`src/rtl/mips_pkg.sv`:
```
// Shared encodings for the multicycle MIPS controller: opcodes, FSM state codes,
// datapath mux selects and the DECODE dispatch helpers.
package mips_pkg;

  localparam logic [5:0] OP_RTYPE = 6'b000000;
  localparam logic [5:0] OP_LW    = 6'b100011;
  localparam logic [5:0] OP_SW    = 6'b101011;
  localparam logic [5:0] OP_BEQ   = 6'b000100;
  localparam logic [5:0] OP_ADDI  = 6'b001000;
  localparam logic [5:0] OP_J     = 6'b000010;

  localparam logic [3:0] S_IDLE    = 4'd0;
  localparam logic [3:0] S_FETCH   = 4'd1;
  localparam logic [3:0] S_DECODE  = 4'd2;
  localparam logic [3:0] S_MEMADR  = 4'd3;
  localparam logic [3:0] S_MEMRD   = 4'd4;
  localparam logic [3:0] S_MEMWB   = 4'd5;
  localparam logic [3:0] S_MEMWR   = 4'd6;
  localparam logic [3:0] S_RTYPEEX = 4'd7;
  localparam logic [3:0] S_ALUWB   = 4'd8;
  localparam logic [3:0] S_BEQEX   = 4'd9;
  localparam logic [3:0] S_ADDIEX  = 4'd10;
  localparam logic [3:0] S_ADDIWB  = 4'd11;
  localparam logic [3:0] S_JEX     = 4'd12;

  localparam logic [1:0] SRCB_B      = 2'b00;
  localparam logic [1:0] SRCB_FOUR   = 2'b01;
  localparam logic [1:0] SRCB_IMM    = 2'b10;
  localparam logic [1:0] SRCB_IMM_SH = 2'b11;

  localparam logic [1:0] ALUOP_ADD   = 2'b00;
  localparam logic [1:0] ALUOP_SUB   = 2'b01;
  localparam logic [1:0] ALUOP_FUNCT = 2'b10;

  localparam logic [1:0] PCSRC_ALU    = 2'b00;
  localparam logic [1:0] PCSRC_ALUOUT = 2'b01;
  localparam logic [1:0] PCSRC_JUMP   = 2'b10;

  function automatic logic op_legal(input logic [5:0] op);
    case (op)
      OP_RTYPE, OP_LW, OP_SW, OP_BEQ, OP_ADDI, OP_J: op_legal = 1'b1;
      default:                                        op_legal = 1'b0;
    endcase
  endfunction

  // Unsupported opcodes fall back to FETCH so the machine keeps running.
  function automatic logic [3:0] decode_target(input logic [5:0] op);
    case (op)
      OP_RTYPE:     decode_target = S_RTYPEEX;
      OP_LW, OP_SW: decode_target = S_MEMADR;
      OP_BEQ:       decode_target = S_BEQEX;
      OP_ADDI:      decode_target = S_ADDIEX;
      OP_J:         decode_target = S_JEX;
      default:      decode_target = S_FETCH;
    endcase
  endfunction

endpackage

```
`src/rtl/multicycle_control.sv`:
```
// Multicycle MIPS control FSM: Moore decode of datapath strobes from the current
// state, memory stalls on mem_ready, and a retired-instruction counter.
module multicycle_control
  import mips_pkg::*;
#(
  parameter int MEM_WAIT_EN = 1
) (
  input  logic        clk,
  input  logic        rst_n,
  input  logic [5:0]  opcode,
  input  logic        mem_ready,
  output logic        iord,
  output logic        mem_read,
  output logic        mem_write,
  output logic        ir_write,
  output logic        pc_write,
  output logic        branch,
  output logic        regDest,
  output logic        regWrite,
  output logic        memToReg,
  output logic        aluSrcA,
  output logic [1:0]  aluSrcB,
  output logic [1:0]  aluOp,
  output logic [1:0]  pcSrc,
  output logic        illegal_op,
  output logic [3:0]  state_dbg,
  output logic [31:0] instr_retired
);

  logic [3:0]  state_r;
  logic [3:0]  state_nxt_s;
  logic        run_r;
  logic        mem_rdy_s;
  logic        retire_s;
  logic [31:0] instr_retired_r;

  assign mem_rdy_s     = (MEM_WAIT_EN != 0) ? mem_ready : 1'b1;
  assign state_dbg     = state_r;
  assign instr_retired = instr_retired_r;

  // Next-state logic; IDLE waits one extra edge after reset release via run_r.
  always_comb begin
    state_nxt_s = state_r;
    case (state_r)
      S_IDLE:    if (run_r) state_nxt_s = S_FETCH;  else state_nxt_s = S_IDLE;
      S_FETCH:   if (mem_rdy_s) state_nxt_s = S_DECODE; else state_nxt_s = S_FETCH;
      S_DECODE:  state_nxt_s = decode_target(opcode);
      S_MEMADR:  if (opcode == OP_SW) state_nxt_s = S_MEMWR; else state_nxt_s = S_MEMRD;
      S_MEMRD:   if (mem_rdy_s) state_nxt_s = S_MEMWB;  else state_nxt_s = S_MEMRD;
      S_MEMWB:   state_nxt_s = S_FETCH;
      S_MEMWR:   if (mem_rdy_s) state_nxt_s = S_FETCH;  else state_nxt_s = S_MEMWR;
      S_RTYPEEX: state_nxt_s = S_ALUWB;
      S_ALUWB:   state_nxt_s = S_FETCH;
      S_BEQEX:   state_nxt_s = S_FETCH;
      S_ADDIEX:  state_nxt_s = S_ADDIWB;
      S_ADDIWB:  state_nxt_s = S_FETCH;
      S_JEX:     state_nxt_s = S_FETCH;
      default:   state_nxt_s = S_IDLE;
    endcase
  end

  // Moore output decode; only FETCH strobes and illegal_op look at inputs.
  always_comb begin
    iord       = 1'b0;
    mem_read   = 1'b0;
    mem_write  = 1'b0;
    ir_write   = 1'b0;
    pc_write   = 1'b0;
    branch     = 1'b0;
    regDest    = 1'b0;
    regWrite   = 1'b0;
    memToReg   = 1'b0;
    aluSrcA    = 1'b0;
    aluSrcB    = SRCB_B;
    aluOp      = ALUOP_ADD;
    pcSrc      = PCSRC_ALU;
    illegal_op = 1'b0;
    retire_s   = 1'b0;
    case (state_r)
      S_FETCH: begin
        mem_read = 1'b1;
        aluSrcB  = SRCB_FOUR;
        ir_write = mem_rdy_s;
        pc_write = mem_rdy_s;
      end
      S_DECODE: begin
        aluSrcB    = SRCB_IMM_SH;
        illegal_op = ~op_legal(opcode);
      end
      S_MEMADR, S_ADDIEX: begin
        aluSrcA = 1'b1;
        aluSrcB = SRCB_IMM;
      end
      S_MEMRD: begin
        iord     = 1'b1;
        mem_read = 1'b1;
      end
      S_MEMWB: begin
        regWrite = 1'b1;
        memToReg = 1'b1;
        retire_s = 1'b1;
      end
      S_MEMWR: begin
        iord      = 1'b1;
        mem_write = 1'b1;
        retire_s  = mem_rdy_s;
      end
      S_RTYPEEX: begin
        aluSrcA = 1'b1;
        aluOp   = ALUOP_FUNCT;
      end
      S_ALUWB: begin
        regWrite = 1'b1;
        regDest  = 1'b1;
        retire_s = 1'b1;
      end
      S_BEQEX: begin
        aluSrcA  = 1'b1;
        aluOp    = ALUOP_SUB;
        pcSrc    = PCSRC_ALUOUT;
        branch   = 1'b1;
        retire_s = 1'b1;
      end
      S_ADDIWB: begin
        regWrite = 1'b1;
        retire_s = 1'b1;
      end
      S_JEX: begin
        pcSrc    = PCSRC_JUMP;
        pc_write = 1'b1;
        retire_s = 1'b1;
      end
      default: begin
        retire_s = 1'b0;
      end
    endcase
  end

  // State register and reset-release flag.
  always_ff @(posedge clk or negedge rst_n) begin
    if (!rst_n) begin
      state_r <= S_IDLE;
      run_r   <= 1'b0;
    end else begin
      state_r <= state_nxt_s;
      run_r   <= 1'b1;
    end
  end

  // Retired-instruction counter, wraps naturally at 32 bits.
  always_ff @(posedge clk or negedge rst_n) begin
    if (!rst_n) begin
      instr_retired_r <= 32'd0;
    end else if (retire_s) begin
      instr_retired_r <= instr_retired_r + 32'd1;
    end
  end

endmodule

```
`config.mk`:
```
export PLATFORM = ihp-sg13g2
export DESIGN_NAME = multicycle_control
export DESIGN_NICKNAME = d
export VERILOG_FILES = /design/src/rtl/mips_pkg.sv /design/src/rtl/multicycle_control.sv
export SDC_FILE = /design/constraint.sdc
export NUM_CORES = 1
export LEC_CHECK = 0
export CELL_PAD_IN_SITES_DETAIL_PLACEMENT = 0
export CELL_PAD_IN_SITES_GLOBAL_PLACEMENT = 2
export CORE_MARGIN = 18
export CORE_UTILIZATION = 43
export CTS_CLUSTER_SIZE = 6
export DETAILED_ROUTE_END_ITERATION = 10
export DONT_BUFFER_PORTS = 1
export PLACE_DENSITY_LB_ADDON = 0.08
export SYNTH_ARGS = -nofsm -noshare
export SYNTH_HDL_FRONTEND = slang
export SYNTH_SLANG_ARGS = --single-unit
```
`constraint.sdc`:
```
create_clock -name clk -period 3.1 [get_ports clk]
set_input_delay 0.62 -clock clk [delete_from_list [all_inputs] [get_ports clk]]
set_output_delay 0.62 -clock clk [all_outputs]
set_load 0.01 [all_outputs]
```
==> results of run 1 <==
sequential cells by signal, summed over array words and instances, names as in the netlist:
name and flops:
instr_retired 32, run_r 1, state_dbg 4
power by group through the flow:
stage,clock network [mW],logic (mW),registers (mW)
final,0.218,0.227,0.759
after global routing,0.244,0.258,0.766
after CTS,0.224,0.232,0.761
after detailed placement,0,0.231,0.769
after global placement,0,0.230,0.767
after floorplan,0,0.191,0.757
area by class of cell:
| cell class | count | area [um2] |
|---|---|---|
| Timing Repair Buffer | 10 | 72.6 |
| Tie cell | 1 | 7.26 |
| Fill cell | 518 | 4550 |
| Sequential cell | 37 | 1810 |
| Clock buffer | 9 | 131 |
| Inverter | 6 | 32.7 |
| Multi-Input combinational cell | 163 | 1700 |
| Clock inverter | 3 | 16.3 |
worst min path at each step:
stage / from / to / depth (start not counted) / slack (ns)
2_1_floorplan: instr_retired[31]$_DFFE_PN0P_ / instr_retired[31]$_DFFE_PN0P_ / 1 / 0.28
3_3_place_gp: instr_retired[31]$_DFFE_PN0P_ / instr_retired[31]$_DFFE_PN0P_ / 1 / 0.31
3_5_place_dp: instr_retired[31]$_DFFE_PN0P_ / instr_retired[31]$_DFFE_PN0P_ / 1 / 0.31
4_1_cts: instr_retired[31]$_DFFE_PN0P_ / instr_retired[31]$_DFFE_PN0P_ / 1 / 0.33
5_1_grt: instr_retired[31]$_DFFE_PN0P_ / instr_retired[31]$_DFFE_PN0P_ / 1 / 0.35
6_report: instr_retired[31]$_DFFE_PN0P_ / instr_retired[31]$_DFFE_PN0P_ / 1 / 0.31
layer usage:
metal | part of all wire [%] | up-vias
Metal3 | 44 | 17
Metal5 | 0 | -
Metal1 | - | 800
Metal2 | 55 | 728
Metal4 | 0.86 | 0
placed cells by master, fill, tap and decap left out, drive strengths merged, types with 3 or more instances in the layout:
cell type and instances:
inv 9, nand4 14, nor3 7, and4 5
nand2b 6, nor2b 3, a21oi 10, nor4 6
nand3 17, nor2 20, xnor2 27, or2 5
xor2 8, buf 19, dfrbpq 37, and2 5
o21ai 10, nand2 15
through the flow:
stage | hold slack (ns) | instances | util [%] | instance area (um2) | worst slack [ns]
CTS | 0.330 | 229 | 45.3 | 3770 | 1.18
floorplan | 0.281 | 219 | - | 3670 | 1.45
global placement | 0.310 | 217 | 43.6 | 3620 | 1.38
global route | 0.347 | 229 | 45.3 | 3770 | 1.07
detailed placement | 0.313 | 217 | 43.6 | 3620 | 1.36
finish | 0.315 | 229 | 45.3 | 3770 | 1.20
synth_stat cells, types with 2 or more instances:
cell type / number
a21oi_1: 10
and2_1: 5
and4_1: 4
buf_1: 8
buf_4: 2
dfrbpq_1: 37
inv_1: 6
nand2_1: 15
nand2b_1: 6
nand3_1: 17
nand4_1: 14
nor2_1: 19
nor2b_1: 3
nor3_1: 7
nor4_1: 6
o21ai_1: 10
or2_1: 5
xnor2_1: 27
xor2_1: 8
logic make-up (layout without fill, tap and decap cells):
logic type	Yosys count	after routing	synth area share (%)
DFF	37	37	49.4
xor gates and xnor gates	35	35	13.8
AOI/OAI and AO/OA	21	21	5.24
and+or+nand+nor	106	106	26.7
other	1	1	0.198
buffers and inverters	18	28	4.15
muxes	1	1	0.494
==> flow_summary_export.csv, run 1 <==
group,metric,value,unit
yosys,yosys_warnings,1,
sta,fmax,0.526,GHz
yosys,ys_seq_area_share,49.4,%
sta,hold_viol,0,
worst_setup_path,arrival,1.28,ns
yosys,synth.top_cell.area_share,49.4,%
routing,ant_nets,0,
sta,rsz0062_at_grt,"no",
clocking,cts_made_buffers,9,
global_routing,grt_max_degree,38,
yosys,synth-seq-cells,37,
worst_setup_path,max_stage_delay,0.24,ns
pwr,power.leakage,294,nW
cells_and_area,layout-drive-gt1-share,4.80,%
sta,setup_viol,0,
worst_setup_path,rr_endpoint,"instr_retired[7]$_DFFE_PN0P_",
sta,min_period,1.90,ns
placed_design,place.gp.congestion,0.521,
floorplan,core-area,0.00832,mm2
worst_setup_path,startpoint_type,"register",
clocking,hold_buffers,0,
yosys,syn-instance-count,219,
yosys,avgSynthCellArea,16.8,um2
global_routing,use_metal3,9.57,%
worst_setup_path,crit_start,"state_dbg[1]$_DFF_PN0_",
clocking,clockRootBuffer,"buf_4",
floorplan,tapCellCount,0,
floorplan,die_x,128,um
global_routing,metal4_usage,0,%
floorplan,dieArea,0.0165,mm2
worst_setup_path,cp.required,2.48,ns
global_routing,busiest_layer,"Metal2",
yosys,yosysTopAreaCell,"dfrbpq_1",
sta,fin_setup_tns,0,ns
routing,routed-via-count,1545,
flow_run,drv_cap,0,
clocking,clk_pin_slew,0.04,ns
floorplan,num_io_pins,62,
sta,slew_viol_final,0,
cells_and_area,area_growth,2.72,%
global_routing,grtUsagemetal2,14.9,%
sta,max-slew-margin-rel,84.0,%
clocking,clk_latency,0.22,ns
clocking,tritoncts,"built",
floorplan,start_util,44.1,%
pwr,ir_worst_vdd,2.17,mV
sta,finClkSkew,0.00567,ns
clocking,cts_resized,0,
routing,wl_metal4,60,um
routing,drt_iter0_markers,92,
placed_design,hpwl,5410,um
sta,fin_crit_sh,61.3,%
routing,metal3_length,3060,um
clocking,clk_path_buf_depth,2,
pwr,switchingPower,0.299,mW
worst_setup_path,crit_end,"pc_write",
worst_setup_path,r2r-start,"state_dbg[1]$_DFF_PN0_",
routing,drt_drc_violations_left,0,
clocking,postCtsSetupRepairBufs,0,
yosys,synth_fp_nets,228,
yosys,netlist_top_cells_area,"dfrbpq_1 49%, xnor2_1 11%, nand3_1 4.2%",
floorplan,rows,24,
routing,dr.pass1.iters,4,
sta,fanout_violations,0,
worst_setup_path,r2r_slack,1.45,ns
routing,avgViaCountPerCell,6.75,
worst_setup_path,cp.buffers_inverters,1,
pwr,p_total,1.20,mW
placed_design,io_buffers,0,
pwr,combPwrFrac,18.9,%
global_routing,grt_pass1_wl,10700,um
min_path,hold_class,"reg -> reg",
yosys,syn_area,0.00367,mm2
worst_setup_path,reg2regPathDepth,7,
pwr,switching_share,24.9,%
yosys,ys.flop_type,"dfrbpq_1",
global_routing,grt_pass1_vias,1567,
worst_setup_path,endpoint_kind,"primary output",
cells_and_area,antenna_cells,0,
routing,metal2_length,3840,um
worst_setup_path,crit_cells,5,
worst_setup_path,critPathKind,"reg -> out",
clocking,cts.sinks,37,
worst_setup_path,path_delay_family,"simple AND/OR/NAND/NOR gates",
outcome,status,"complete, no violations",
routing,drt_wl_total,6960,um
worst_setup_path,cp_cell_sequence,"buf_1 -> nor2b_1 -> nand2_1 -> nor3_1 -> or2_1",
pwr,power_frac_clock,18.1,%
global_routing,antenna_found_initial,0,
cells_and_area,num-nets-final,237,
pwr,seqPwrFrac,63.0,%
global_routing,grtUsageTotal,5.96,%
worst_setup_path,path_max_fanout,8,
pwr,p_int,0.905,mW
global_routing,overflow,0,
pwr,power_density,319,mW/mm2
routing,wl_per_cell,30.4,um
sta,worst_pin_slew,0.402,ns
worst_setup_path,critPathSlowestCell,"dfrbpq_1",
yosys,synth_cell_types,29,
floorplan,fp.dieH,128,um
clocking,ctsHtreeMaxLevel,3,
(Power assumes the default switching activity.)
==> run 2: changes to the inputs <==
Settings changed: CORE_UTILIZATION 43 to 40.
Clock period 3.1 ns to 1.99 ns, I/O delays scaled along.
==> run 2 against run 1 <==
Compared with the run above:
- wire length is 1.4% lower
- flip-flop and latch count stayed put
- largest cell class unchanged
- first-iteration DRC count is 14% higher
- largest power group unchanged
- critical path depth stayed put
- clock power is 55% higher
- cell count is 1.3% higher
- via count is 1.9% lower
- power is 56% higher
==> flow_summary_export.csv, run 2 (synthesis results as in run 1) <==
group,metric,value,unit
cells_and_area,antenna_cells,0,
routing,wl_per_cell,29.6,um
placed_design,placedCellCount,220,
floorplan,core-area,0.00903,mm2
floorplan,fp.dieH,132,um
placed_design,place.gp.congestion,0.550,
sta,slew_viol_final,0,
cells_and_area,fin_util,42.0,%
clocking,postCtsSetupRepairBufs,0,
worst_setup_path,reg2regPathDepth,5,
placed_design,pre_cts_ws,0.484,ns
sta,max-slew-margin-rel,85.1,%
clocking,clk_pin_slew,0.04,ns
pwr,power_density,497,mW/mm2
routing,ant_nets,0,
flow_run,drv_cap,0,
routing,dr.pass1.iters,4,
worst_setup_path,crit_start,"state_dbg[0]$_DFF_PN0_",
worst_setup_path,startpoint_type,"register",
cells_and_area,regArea,0.00181,mm2
cells_and_area,layout-drive-gt1-share,5.17,%
cells_and_area,final_cell_mix,"37 x dfrbpq_1, 27 x xnor2_1, 19 x nor2_1",
cells_and_area,final_common_cell,"dfrbpq_1",
global_routing,grt_max_degree,38,
worst_setup_path,arrival,1.25,ns
worst_setup_path,r2r-start,"instr_retired[4]$_DFFE_PN0P_",
cells_and_area,nFillCells,561,
cells_and_area,multi_input_area,0.00170,mm2
worst_setup_path,crit_end,"illegal_op",
worst_setup_path,r2r_slack,0.50,ns
worst_setup_path,rr_endpoint,"instr_retired[21]$_DFFE_PN0P_",
pwr,ir_worst_vdd,4.14,mV
routing,drt_iter0_markers,105,
clocking,cts_resized,0,
sta,hold_viol,0,
worst_setup_path,path_max_fanout,8,
floorplan,num_io_pins,62,
clocking,tritoncts,"built",
sta,fanout_violations,0,
floorplan,tapCellCount,0,
cells_and_area,layout.cells.non_filler,232,
cells_and_area,num-nets-final,240,
floorplan,rows,25,
sta,min_period,1.65,ns
sta,finClkSkew,0.00749,ns
clocking,clk_latency,0.22,ns
floorplan,die_x,132,um
routing,routed-via-count,1515,
placed_design,hpwl,5370,um
floorplan,start_util,40.7,%
global_routing,overflow,0,
sta,layout_setup_ws,0.343,ns
worst_setup_path,endpoint_kind,"primary output",
clocking,hold_buffers,0,
outcome,status,"complete, no violations",
global_routing,grtUsageTotal,5.75,%
sta,setup_viol,0,
routing,drt_drc_violations_left,0,
sta,worst_pin_slew,0.374,ns
floorplan,dieArea,0.0174,mm2
sta,fin_crit_sh,82.7,%
sta,fin_setup_tns,0,ns
clocking,ctsHtreeMaxLevel,3,
placed_design,io_buffers,0,
sta,rsz0062_at_grt,"no",
cells_and_area,area_growth,3.36,%
clocking,clockRootBuffer,"buf_4",
clocking,cts_made_buffers,9,
min_path,hold_class,"in -> async",
pwr,power.leakage,340,nW
routing,avgViaCountPerCell,6.53,
routing,drt_wl_total,6860,um
global_routing,antenna_found_initial,0,
cells_and_area,largest_reg_flops,32,
sta,fmax,0.607,GHz
worst_setup_path,critPathKind,"reg -> out",
global_routing,grt_pass1_vias,1555,
worst_setup_path,cp.required,1.59,ns
clocking,cts.sinks,37,
clocking,clk_path_buf_depth,2,
global_routing,grt_pass1_wl,10900,um
## run 2: changes by cell type in the layout (fill, tap and decap cells not counted)
cell   change
buf_1      +2
buf_2      +1
## run 2: worst min-delay path by stage
| stage | from | to | cells after the start |
|---|---|---|---|
| floorplan | instr_retired[31]$_DFFE_PN0P_ | instr_retired[31]$_DFFE_PN0P_ | 1 |
| global placement | instr_retired[31]$_DFFE_PN0P_ | instr_retired[31]$_DFFE_PN0P_ | 1 |
| detailed placement | instr_retired[31]$_DFFE_PN0P_ | instr_retired[31]$_DFFE_PN0P_ | 1 |
| CTS | rst_n | instr_retired[1]$_DFFE_PN0P_ | 0 |
| global route | rst_n | instr_retired[1]$_DFFE_PN0P_ | 0 |
| finish | rst_n | instr_retired[20]$_DFFE_PN0P_ | 0 |
## run 2: cell type report
class                   count  area share (%)
inverters                   6           0.861
clock inverters             3           0.430
tie cells                   1           0.191
flip-flops and latches     37            47.8
multi-input cells         163            44.8
clock buffers               9            3.44
repair buffers             13            2.53
## run 2: worst max-delay path: stages, from the launching register on
cell and delay (ns):
dfrbpq_1 0.26, buf_1 0.15, buf_1 0.14, nor2_1 0.14
nand3_1 0.18, nor2_1 0.16
## run 2: report_power, final
part           switching, mW  internal (mW)  total (mW)
logic                  0.223          0.138       0.361
clock network          0.168          0.170       0.338
registers             0.0782           1.11        1.18
total                  0.469           1.41        1.88
## run 2: per-layer routing
layer	vias to the layer above	wire, um	part of all wire, %	GRT usage, %
Metal1	810	-	-	-
Metal3	18	2930	43	8.66
Metal5	-	0	0	0
Metal4	0	66	0.96	0
Metal2	687	3870	56	15.2
## run 2: metrics by stage
stage | hold slack, ns | power, mW | instance area (um2)
after global placement | 0.310 | 1.56 | 3650
after CTS | 0.273 | 1.91 | 3790
after floorplan | 0.281 | 1.48 | 3670
after global routing | 0.253 | 1.99 | 3790
after detailed placement | 0.307 | 1.57 | 3650
final | 0.273 | 1.88 | 3790
==> run 3: changes to the inputs <==
Clock period 1.99 ns to 1.6 ns, I/O delays scaled along.
==> run 3 against run 2 <==
Compared with the run above:
- worst setup slack worse by 0.23 ns
- die area stayed put
- via count increased by 2.8%
- cell area grew 2.8%
- critical path type unchanged
==> flow_summary_export.csv, run 3 (synthesis results as in run 1) <==
group,metric,value,unit
placed_design,io_buffers,0,
sta,min_period,1.48,ns
cells_and_area,layout.cells.non_filler,243,
routing,drt_drc_violations_left,0,
floorplan,rows,25,
sta,holdWs,0.197,ns
worst_setup_path,path_max_fanout,8,
sta,hold_viol,0,
sta,finClkSkew,0.00668,ns
routing,avgViaCountPerCell,6.41,
outcome,status,"complete, no violations",
sta,fin_setup_tns,0,ns
worst_setup_path,startpoint_type,"register",
global_routing,busiest_layer,"Metal2",
floorplan,start_util,40.7,%
global_routing,grt_max_degree,38,
cells_and_area,largest_reg_flops,32,
placed_design,hpwl,5370,um
routing,routed-via-count,1557,
sta,setup_viol,0,
global_routing,grt_pass1_wl,10800,um
worst_setup_path,cp_cell_sequence,"buf_1 -> nor2b_1 -> nand2_1 -> nor3_2 -> or2_1",
global_routing,metal4_usage,0,%
floorplan,tapCellCount,0,
cells_and_area,layout-drive-gt1-share,7.00,%
global_routing,antenna_found_initial,0,
global_routing,overflow,0,
clocking,clockRootBuffer,"buf_4",
routing,wl_metal4,114,um
cells_and_area,fin_util,43.2,%
placed_design,place.gp.congestion,0.511,
floorplan,dieArea,0.0174,mm2
sta,worst_pin_slew,0.330,ns
routing,metal2_length,3880,um
global_routing,grtUsagemetal2,15.1,%
floorplan,fp.dieH,132,um
worst_setup_path,endpoint_kind,"primary output",
clocking,tritoncts,"built",
cells_and_area,area_growth,6.23,%
cells_and_area,nFillCells,559,
clocking,clk_pin_slew,0.04,ns
floorplan,core-area,0.00903,mm2
cells_and_area,num-nets-final,251,
sta,slew_viol_final,0,
routing,drt_wl_total,7070,um
placed_design,placedCellCount,229,
min_path,hold_class,"in -> async",
pwr,power_density,611,mW/mm2
floorplan,num_io_pins,62,
worst_setup_path,critPathSlowestCell,"dfrbpq_1",
worst_setup_path,max_stage_delay,0.24,ns
clocking,cts_made_buffers,9,
global_routing,grt_pass1_vias,1572,
clocking,clk_latency,0.22,ns
clocking,clk_path_buf_depth,2,
global_routing,grtUsageTotal,5.70,%
cells_and_area,final_cell_mix,"37 x dfrbpq_1, 27 x xnor2_1, 21 x buf_1",
worst_setup_path,arrival,1.16,ns
clocking,hold_buffers,0,
clocking,ctsHtreeMaxLevel,3,
sta,fmax,0.675,GHz
routing,dr.pass1.iters,4,
sta,fanout_violations,0,
pwr,p_total,2.38,mW
routing,ant_nets,0,
floorplan,die_x,132,um
sta,rsz0062_at_grt,"no",
flow_run,drv_cap,0,
cells_and_area,final_common_cell,"dfrbpq_1",
worst_setup_path,reg2regPathDepth,5,
pwr,ir_worst_vdd,6.57,mV
clocking,cts.sinks,37,
sta,fin_crit_sh,92.7,%
routing,metal3_length,3080,um
global_routing,use_metal3,8.56,%
worst_setup_path,critPathKind,"reg -> out",
routing,drt_iter0_markers,89,
cells_and_area,antenna_cells,0,
worst_setup_path,cp.required,1.28,ns
pwr,power.leakage,333,nW
routing,wl_per_cell,29.1,um
sta,max-slew-margin-rel,86.9,%
## run 3: cell count changes in the layout (fill, tap and decap cells not counted)
| cell | change |
|---|---|
| buf_1 | +9 |
| buf_2 | +1 |
| buf_4 | +1 |
| nand2b_1 | -1 |
| nand2b_2 | +1 |
| nor2_1 | -1 |
| nor2_2 | +1 |
| nor3_1 | -1 |
| nor3_2 | +1 |
## run 3: repair_timing
item                                    CTS  global route
resized for setup                         0             5
endpoints found under the setup margin    0            11
setup buffers                             0             2
## run 3: final timing paths
path | slack [ns] | to | startpoint
max | 0.12 | pc_write | state_dbg[1]$_DFF_PN0_
min | 0.20 | instr_retired[1]$_DFFE_PN0P_ | rst_n
max reg2reg | 0.20 | instr_retired[21]$_DFFE_PN0P_ | instr_retired[6]$_DFFE_PN0P_
min reg2reg | 0.31 | instr_retired[31]$_DFFE_PN0P_ | instr_retired[31]$_DFFE_PN0P_
max in group asynchronous | 1.36 | instr_retired[13]$_DFFE_PN0P_ | rst_n
min in group clk | 0.28 | state_dbg[1]$_DFF_PN0_ | opcode[4]
## run 3: report_power, final
part	internal [mW]	total, mW	switching (mW)
Clock	0.212	0.426	0.214
Combinational	0.198	0.537	0.339
Sequential	1.38	1.42	0.0436
## run 3: worst max-delay path: cells and delay by family, from the launching register on
family	cells	cell delay [ns]
DFF	1	0.24
and+or+nand+nor	4	0.51
buffers and inverters	1	0.19
## run 3: routing by layer
layer	up-vias	share of wire, %
Metal5	-	0
Metal3	21	44
Metal4	0	1.6
Metal2	713	55
Metal1	823	-
## run 3: area by class of cell
| cell class | count | area, um2 | area share, % |
|---|---|---|---|
| inverter | 6 | 32.7 | 0.838 |
| sequential | 37 | 1810 | 46.5 |
| timing repair buffer | 24 | 185 | 4.75 |
| tie | 1 | 7.26 | 0.186 |
| multi-input combinational | 163 | 1710 | 44.0 |
| clock inverter | 3 | 16.3 | 0.419 |
| clock buffer | 9 | 131 | 3.35 |
## run 3: metrics by stage
step	area, um2	setup WS (ns)
floorplan	3670	0.414
global placement	3710	0.194
detailed placement	3710	0.167
CTS	3860	0.0225
global route	3900	0.00402
finish	3900	0.117
